[src/rtl/mem_access_unit.sv]
// MEM-stage data-memory access unit: one req/ack transaction per load/store,
// with store lane steering, load extension, misalign detection and bus timeout.
module mem_access_unit #(
  parameter int TIMEOUT_CYC = 16,
  parameter int CNT_W       = 5
) (
  input  logic        clk,
  input  logic        rst,
  input  logic        mem_re,
  input  logic        mem_we,
  input  logic [2:0]  funct3,
  input  logic [31:0] addr,
  input  logic [31:0] wdata,
  output logic        dm_req,
  output logic        dm_we,
  output logic [31:0] dm_addr,
  output logic [31:0] dm_wdata,
  output logic [3:0]  dm_wstrb,
  input  logic        dm_ack,
  input  logic [31:0] dm_rdata,
  output logic [31:0] load_data,
  output logic        stall_mem,
  output logic        acc_fault,
  output logic        bus_err
);

  typedef enum logic [1:0] {
    IDLE,
    REQ,
    DONE,
    ERR
  } state_t;

  state_t           state, state_n;
  logic [CNT_W-1:0] cnt;
  logic [2:0]       f3_q;
  logic [1:0]       off_q;

  logic        acc, legal, aligned, go, tmo;
  logic [3:0]  wstrb_n;
  logic [31:0] wdata_n;
  logic [31:0] lane_w;
  logic [7:0]  lane_b;
  logic [15:0] lane_h;
  logic [31:0] ext;

  assign acc = mem_re | mem_we;
  assign go  = (state == IDLE) && acc && legal && aligned;
  assign tmo = (cnt == CNT_W'(TIMEOUT_CYC - 1));

  always_comb begin
    legal = 1'b0;
    if (mem_we)
      legal = !funct3[2] && (funct3[1:0] != 2'b11);
    else
      legal = (funct3[1:0] != 2'b11) && !(funct3[2] && funct3[1]);
  end

  always_comb begin
    aligned = 1'b0;
    unique case (1'b1)
      funct3[1:0] == 2'b00: aligned = 1'b1;
      funct3[1:0] == 2'b01: aligned = !addr[0];
      funct3[1:0] == 2'b10: aligned = (addr[1:0] == 2'b00);
      default:              aligned = 1'b0;
    endcase
  end

  always_comb begin
    wstrb_n = 4'h0;
    wdata_n = wdata;
    unique case (1'b1)
      funct3[1:0] == 2'b00: begin
        wstrb_n = 4'b0001 << addr[1:0];
        wdata_n = {4{wdata[7:0]}};
      end
      funct3[1:0] == 2'b01: begin
        wstrb_n = 4'b0011 << {addr[1], 1'b0};
        wdata_n = {2{wdata[15:0]}};
      end
      default: wstrb_n = 4'hF;
    endcase
    if (!mem_we)
      wstrb_n = 4'h0;
  end

  // Offset and size were latched at issue; upstream inputs are frozen anyway.
  always_comb begin
    lane_w = dm_rdata >> {off_q, 3'b000};
    lane_b = lane_w[7:0];
    lane_h = off_q[1] ? dm_rdata[31:16] : dm_rdata[15:0];
    ext    = dm_rdata;
    unique case (1'b1)
      f3_q == 3'b000: ext = {{24{lane_b[7]}}, lane_b};
      f3_q == 3'b100: ext = {24'h0, lane_b};
      f3_q == 3'b001: ext = {{16{lane_h[15]}}, lane_h};
      f3_q == 3'b101: ext = {16'h0, lane_h};
      default:        ext = dm_rdata;
    endcase
  end

  always_comb begin
    state_n = state;
    unique case (state)
      IDLE: if (go) state_n = REQ;
      REQ: begin
        if (dm_ack)   state_n = DONE;
        else if (tmo) state_n = ERR;
      end
      DONE:    state_n = IDLE;
      ERR:     state_n = IDLE;
      default: state_n = IDLE;
    endcase
  end

  always_ff @(posedge clk) begin
    if (rst) begin
      state     <= IDLE;
      cnt       <= '0;
      dm_req    <= 1'b0;
      dm_we     <= 1'b0;
      dm_addr   <= '0;
      dm_wdata  <= '0;
      dm_wstrb  <= '0;
      load_data <= '0;
      f3_q      <= '0;
      off_q     <= '0;
    end else begin
      state <= state_n;
      if (state == IDLE) begin
        if (go) begin
          dm_req   <= 1'b1;
          dm_we    <= mem_we;
          dm_addr  <= {addr[31:2], 2'b00};
          dm_wdata <= wdata_n;
          dm_wstrb <= wstrb_n;
          f3_q     <= funct3;
          off_q    <= addr[1:0];
        end else if (acc) begin
          load_data <= '0;
        end
      end else if (state == REQ) begin
        if (dm_ack) begin
          load_data <= ext;
          dm_req    <= 1'b0;
          cnt       <= '0;
        end else if (tmo) begin
          load_data <= '0;
          dm_req    <= 1'b0;
          cnt       <= '0;
        end else begin
          cnt <= cnt + 1'b1;
        end
      end
    end
  end

  assign stall_mem = go || (state == REQ);
  assign acc_fault = !rst && (state == IDLE) && acc && !(legal && aligned);
  assign bus_err   = (state == ERR);

endmodule
[config.mk]
export PLATFORM = asap7
export DESIGN_NAME = mem_access_unit
export DESIGN_NICKNAME = d
export VERILOG_FILES = /design/src/rtl/mem_access_unit.sv
export SDC_FILE = /design/constraint.sdc
export NUM_CORES = 1
export LEC_CHECK = 0
export BUFFER_PORTS_ARGS = -buffer_cell BUFx2_ASAP7_75t_R
export CAP_MARGIN = 20
export CORE_MARGIN = 0.75
export CORE_UTILIZATION = 57
export CORNER = TC
export CTS_CLUSTER_DIAMETER = 10
export DETAILED_ROUTE_END_ITERATION = 10
export PLACE_DENSITY = 0.88
export SLEW_MARGIN = 20
export SYNTH_ARGS = -nofsm -noshare
export SYNTH_HDL_FRONTEND = slang
export SYNTH_SLANG_ARGS = --single-unit
[constraint.sdc]
# times in ps, capacitances in fF
create_clock -name clk -period 570 [get_ports clk]
set_clock_uncertainty 5 [all_clocks]
set_input_delay 28.5 -clock clk [delete_from_list [all_inputs] [get_ports clk]]
set_output_delay 28.5 -clock clk [all_outputs]
set_load 10 [all_outputs]
==> flow_metrics.tcl, run 1 <==
set metrics [dict create \
    status "finished, final reports clean" \
    setup_tns_ps 0 \
    diodes 0 \
    fin_nets 1033 \
    hold_start "wdata[3]" \
    switchingPower_mw 0.250 \
    place_inst 922 \
    rsz0062_at_grt "false" \
    finalCritPeriodShare_pct 71.5 \
    finalHoldViolations 0 \
    ys_warn_count 1 \
    dr.pass1.iters 5 \
    drive_gt1_share_pct 50.6 \
    power_mw 0.677 \
    syn_area_per_cell_sq_um 0.124 \
    worst_slew_pin_slew_ps 243 \
    synth_top_area_share_pct 38.9 \
    synthArstFlopShare_pct 0 \
    slew_headroom_pct 24.0 \
    cts_made_buffers 9 \
    critPathKind "reg2out" \
    power_frac_clock_pct 20.7 \
    hp-class "in2reg" \
    ys_seq_elements 112 \
    die_area_sq_um 186 \
    routed_wl_microns 2050 \
    synth.area.top_cells "DFFHQNx1, OA211x2, AO21x1" \
    m4_usage_pct 5.03 \
    hpwl_microns 1390 \
    required_ps 537 \
    initial_core_util_pct 58.4 \
    p_leak_nw 92.3 \
    post-route-drc-count 0 \
    fmax_mhz 2460 \
    r2r-end "load_data[21]" \
    cp_cell_sequence "AND3x1, NAND2x2, NAND2x1, BUFx2" \
    dieWidth_microns 13.6 \
    netlist-cell-type-count 33 \
    p_per_area_nw_per_um2 6420 \
    reg2reg_depth 5 \
    m3_usage_pct 26.3 \
    cts.sinks 112 \
    drt_iter0_markers 130 \
    cap_violations 0 \
    post_cts_resize_count 0 \
    max_stage_delay_ps 106 \
    die_h_microns 13.6 \
    syn_inst 678 \
    rows 44 \
    synth.largest_area_cell "DFFHQNx1" \
    grt_overflow_total 0 \
    cp_max_fo 73 \
    wl_m3_microns 989 \
    worstSkewPairLatency_ps 67 \
    cts_tree "built" \
    clkSlewWorstSetupHoldPaths_ps 31 \
    drt.antenna.violating_nets 0 \
    synth.most_common_cell "INVx1" \
    areaGrowthSynthToFinish_pct 25.6 \
    p_seq_share_pct 40.9 \
    first_global_vias 6713 \
    crit_path_start_kind "flop" \
    grtUsageTotal_pct 13.1 \
    synth_flop_cell "DFFHQNx1" \
    swShare_pct 36.9 \
    crit_path_end_kind "output port" \
    r2r_start "off_q[1]" \
    grt_pass1_wl_microns 3120 \
    worst_ep_arrival_time_ps 374 \
    top_usage_layer "M2" \
    combPwrFrac_pct 38.4 \
    critPathSlowestCell "NAND2x2" \
    synthTopCellsByCount "INVx1, DFFHQNx1, AO21x1" \
    final-setup-viol-count 0 \
    path_buf_inv 1 \
    gp_congestion 0.607 \
    drv_slew 0 \
    whs_path_depth 3 \
    period_needed_ps 407 \
    worstSetupPathDepth 4 \
    root_buffer "BUFx4" \
    internal_power_mw 0.428 \
    pin_count 209 \
    port_buffers 206 \
    post_drt_wl_per_cell_microns 2.00 \
    r2r_slack_ps 198 \
    path_delay_family "simple AND/OR/NAND/NOR gates" \
    clockBufferDepth 2 \
    grt_use_m2_pct 28.0 \
    via_per_inst 7.19 \
    ir_drop_mv 1.80 \
    ys_seq_area_share_pct 38.9 \
    h-tree-depth 3 \
    synth.cell_area_sq_um 84.0 \
    min_to "dm_wdata[3]" \
    wl_m2_microns 650 \
    grt_max_degree 74 \
    m4_wirelength_microns 307 \
    core-area_sq_um 144 \
    layout.cells.non_filler 1022 \
    via_count 7353 \
]
placed cells by master (no fill, tap or decap), types with 2 or more instances in the layout:
cell type,count
NAND2x2,4
AND2x2,31
BUFx4,9
DFFHQNx1,112
BUFx3,4
NAND2x1,48
OR3x1,3
AOI221x1,7
INVx1,120
AND4x1,3
OA21x2,11
AO221x1,10
OAI21x1,3
AND3x1,8
AO22x1,7
OA211x2,98
OR4x1,4
AOI211x1,2
AO21x1,105
OA22x2,7
AOI21x1,15
OAI22x1,7
NOR2x1,4
BUFx6f,2
OR2x2,4
BUFx2,292
TIELOx1,2
BUFx4f,3
cell type report:
type,instances,area [sq um]
Fill cell,684,38.3
Tap cell,88,2.57
Inverter,121,5.31
Sequential cell,112,32.7
Tie cell,2,0.0875
Clock buffer,16,2.06
Timing Repair Buffer,296,21.8
Multi-Input combinational cell,387,41.0
metrics by stage:
step	setup WS (ps)	util [%]	instance area, sq um	hold WS, ps
6_report	163	73.4	105	3.93
5_1_grt	148	73.4	105	0.511
4_1_cts	163	72.6	104	0.0238
3_5_place_dp	201	67.7	97.3	56.5
3_3_place_gp	214	67.5	97.0	57.0
2_1_floorplan	297	-	84.0	30.6
layer usage:
layer  share of wire [%]  vias up
M1                     -     2818
M2                    32     3749
M3                    48      661
M4                    15      125
M5                   4.9        0
M6                     0        0
M7                     0        -
worst max-delay path by stage:
| stage | startpoint | end | slack [ps] |
|---|---|---|---|
| 6_report | state[1] | stall_mem | 163 |
| 2_1_floorplan | state[1] | stall_mem | 297 |
| 5_1_grt | state[1] | stall_mem | 148 |
| 4_1_cts | state[1] | stall_mem | 163 |
| 3_5_place_dp | off_q[1] | load_data[21] | 201 |
| 3_3_place_gp | off_q[1] | load_data[16] | 214 |
power by group through the flow:
stage          Clock (mW)  Sequential (mW)  Combinational, mW
2_1_floorplan           0            0.283              0.213
3_5_place_dp            0            0.287              0.248
6_report            0.140            0.277              0.260
3_3_place_gp            0            0.286              0.245
5_1_grt             0.147            0.278              0.268
4_1_cts             0.140            0.277              0.256
state kept, by name (all words and copies together) (netlist names):
| name | count |
|---|---|
| dm_we | 1 |
| state | 2 |
| off_q | 2 |
| dm_wdata | 32 |
| load_data | 32 |
| dm_wstrb | 4 |
| dm_addr | 30 |
| cnt | 5 |
| f3_q | 3 |
| dm_req | 1 |
cells by family after synthesis:
kind of cell | count (synthesis) | share of synthesized area [%]
other | 1 | 0.0521
DFF | 112 | 38.9
and+or+nand+nor | 112 | 12.4
xor gates and xnor gates | 1 | 0.191
buffers and inverters | 178 | 12.2
AOI/OAI and AO/OA | 274 | 36.2
what timing repair did:
action | CTS | global route
setup buffers | 0 | 0
endpoints found under the hold margin | 52 | 15
setup endpoints to repair | 0 | 0
hold buffers | 69 | 15
worst reg2reg max path: cells and delay by family (launching register included):
| family | cells | stage delay (ps) |
|---|---|---|
| buffers and inverters | 1 | 64 |
| AOI/OAI and AO/OA | 3 | 92 |
| DFF | 1 | 91 |
| and+or+nand+nor | 1 | 110 |
Note: power is estimated with default switching activity, not from simulation.
==> run 2: changes to the inputs <==
--- a/config.mk
+++ b/config.mk
@@ -5,14 +5,15 @@
 export SDC_FILE = /design/constraint.sdc
 export NUM_CORES = 1
 export LEC_CHECK = 0
+export ABC_AREA = 1
 export BUFFER_PORTS_ARGS = -buffer_cell BUFx2_ASAP7_75t_R
 export CAP_MARGIN = 20
 export CORE_MARGIN = 0.75
-export CORE_UTILIZATION = 57
+export CORE_UTILIZATION = 54
 export CORNER = TC
 export CTS_CLUSTER_DIAMETER = 10
 export DETAILED_ROUTE_END_ITERATION = 10
-export PLACE_DENSITY = 0.88
+export PLACE_DENSITY = 0.83
 export SLEW_MARGIN = 20
 export SYNTH_ARGS = -nofsm -noshare
 export SYNTH_HDL_FRONTEND = slang
==> constraint.sdc (replaced) <==
# times in ps, capacitances in fF
create_clock -name clk -period 409 [get_ports clk]
set_clock_uncertainty 5 [all_clocks]
set_input_delay 20.45 -clock clk [delete_from_list [all_inputs] [get_ports clk]]
set_output_delay 20.45 -clock clk [all_outputs]
set_load 10 [all_outputs]
==> flow_metrics.tcl, run 2 <==
set metrics [dict create \
    initial_core_util_pct 54.4 \
    placed_cell_area_sq_um 110 \
    die_area_sq_um 219 \
    synthTopCellsByCount "AOI21x1, INVx1, DFFHQNx1" \
    slew_headroom_pct 41.6 \
    drt_iter0_markers 117 \
    swShare_pct 37.5 \
    rsz0062_at_grt "false" \
    ys_seq_elements 112 \
    grtUsageTotal_pct 12.8 \
    finalCritPeriodShare_pct 89.5 \
    worst_slew_pin_slew_ps 187 \
    reg2reg_depth 8 \
    status "finished, final reports clean" \
    p_seq_share_pct 37.1 \
    syn_inst 797 \
    r2r_slack_ps 43 \
    post_drt_wl_per_cell_microns 1.76 \
    path_delay_family "buffers and inverters" \
    yosys.area_share.simple_pct 20.5 \
    ys_seq_area_share_pct 34.2 \
    netlist-cell-type-count 29 \
    port_buffers 206 \
    first_global_vias 7836 \
    pin_count 209 \
    ys_warn_count 1 \
    synth_comb_area_leader "compound AO/OA/AOI/OAI gates" \
    path_buf_inv 3 \
    syn_area_per_cell_sq_um 0.120 \
    dieWidth_microns 14.8 \
    critPathKind "reg2reg" \
    worstSkewPairLatency_ps 68 \
    core-area_sq_um 176 \
    hpwl_microns 1450 \
    cts_tree "built" \
    clockBufferDepth 2 \
    layout_commonest_cell "BUFx2" \
    design_area_sq_um 128 \
    power_mw 1.02 \
    via_per_inst 6.35 \
    drt.antenna.violating_nets 0 \
    period_needed_ps 366 \
    ir_drop_mv 3.33 \
    worst_ep_arrival_time_ps 414 \
    via_count 8115 \
    fmax_mhz 2730 \
    cp_cell_sequence "NAND2x1, NOR2x1, NAND2x2, BUFx3, BUFx10, OAI21x1, BUFx2, AOI21x1" \
    grt_pass1_wl_microns 3580 \
    finalHoldViolations 0 \
    synth_top_area_share_pct 34.2 \
    cap_violations 0 \
    critPathSlowestCell "DFFHQNx1" \
    dr.pass1.iters 4 \
    root_buffer "BUFx4" \
    synth_adder_area_share_pct 0 \
    fin_nets 1278 \
    crit_path_end_kind "flop" \
    cts_made_buffers 9 \
    synth.most_common_cell "AOI21x1" \
    drive_gt1_share_pct 42.2 \
    rows 49 \
    areaGrowthSynthToFinish_pct 33.8 \
    h-tree-depth 3 \
    clkSlewWorstSetupHoldPaths_ps 33 \
    p_leak_nw 111 \
    max_stage_delay_ps 81 \
    whs_path_depth 4 \
    combPwrFrac_pct 37.7 \
    power_frac_clock_pct 25.2 \
    synth.largest_area_cell "DFFHQNx1" \
    cp_max_fo 54 \
    p_per_area_nw_per_um2 7970 \
    diodes 0 \
    cts.sinks 112 \
    crit_path_start_kind "flop" \
    required_ps 457 \
    synth-xor-area-share_pct 0 \
    synthArstFlopShare_pct 0 \
    internal_power_mw 0.637 \
    die_h_microns 14.8 \
    synth.cell_area_sq_um 95.5 \
    synth_compound_area_share_pct 33.1 \
    synth_flop_cell "DFFHQNx1" \
    mostFrequentLayoutCells "BUFx2, AOI21x1, INVx1" \
    gp_congestion 0.542 \
    hp-class "in2reg" \
    grt_max_degree 55 \
    grt_overflow_total 0 \
    synth.area.top_cells "DFFHQNx1, AOI21x1, NAND2x1" \
    drv_slew 0 \
    worst_hold_slack_ps 3.53 \
    final-setup-viol-count 0 \
    switchingPower_mw 0.382 \
    setup_tns_ps 0 \
    routed_wl_microns 2250 \
    worstSetupPathDepth 8 \
    post-route-drc-count 0 \
    reg.largest.list "dm_wdata (32), load_data (32), dm_addr (30)" \
]
[run 2: cell count changes after synthesis, sizes merged, moves of 37 or more]
cell	delta
AO21	-63
AOI21	+125
NAND2	+37
NOR2	+50
OA211	-95
OAI21	+60
[run 2: routing by layer]
metal | GRT usage (%) | part of all wire (%) | vias to the layer above | routed length [microns]
M5 | 4.99 | 5.6 | 0 | 125
M7 | 0 | 0 | - | 0
M2 | 26.6 | 34 | 4168 | 754
M1 | - | - | 3280 | -
M3 | 27.3 | 51 | 523 | 1150
M4 | 3.32 | 10 | 144 | 225
M6 | 0 | 0 | 0 | 0
[run 2: worst register-to-register path: stages, from the launching register on]
cell	delay, ps
DFFHQNx1	81
NAND2x1	37
NOR2x1	40
NAND2x2	23
BUFx3	35
BUFx10	41
OAI21x1	50
BUFx2	26
AOI21x1	14
[run 2: cells by family (layout without fill, tap and decap cells)]
logic type,after synthesis,count (layout)
other,1,2
flip-flops,112,112
buffers and inverters,198,579
AO/OA/AOI/OAI,281,281
AND/OR/NAND/NOR,205,205
[run 2: through the flow]
stage / std cells / setup slack (ps) / util, %
floorplan: 798 / 130 / -
global placement: 1060 / 83.7 / 62.6
detailed placement: 1060 / 79.0 / 62.6
CTS: 1273 / 10.1 / 72.6
global route: 1277 / 28.6 / 72.7
finish: 1277 / 43.1 / 72.7
[run 2: layout make-up]
cell class | count | area, sq um
Sequential cell | 112 | 32.7
Inverter | 142 | 6.28
Multi-Input combinational cell | 486 | 51.2
Fill cell | 836 | 47.9
Tie cell | 2 | 0.0875
Clock buffer | 15 | 2.84
Timing Repair Buffer | 421 | 31.6
Tap cell | 98 | 2.86
Clock inverter | 1 | 0.321
[run 2: worst paths after layout]
path / startpoint / to
max: state[0] / dm_addr[31]
min: wdata[2] / dm_wdata[2]
max reg2reg: state[0] / dm_addr[31]
min reg2reg: dm_addr[25] / dm_addr[25]
[run 2: what timing repair did]
| item | 4_1_cts | 5_1_grt |
|---|---|---|
| endpoints found under the setup margin | 0 | 1 |
| gates resized for setup | 0 | 0 |
| endpoints found under the hold margin | 94 | 2 |
| hold buffers | 197 | 3 |
| setup buffers | 0 | 1 |
[run 2: power by group through the flow]
stage	clock, mW	combinational (mW)	sequential (mW)
after detailed placement	0	0.345	0.393
final	0.257	0.384	0.378
after floorplan	0	0.292	0.389
after global placement	0	0.343	0.392
after global routing	0.267	0.399	0.380
after CTS	0.259	0.379	0.378
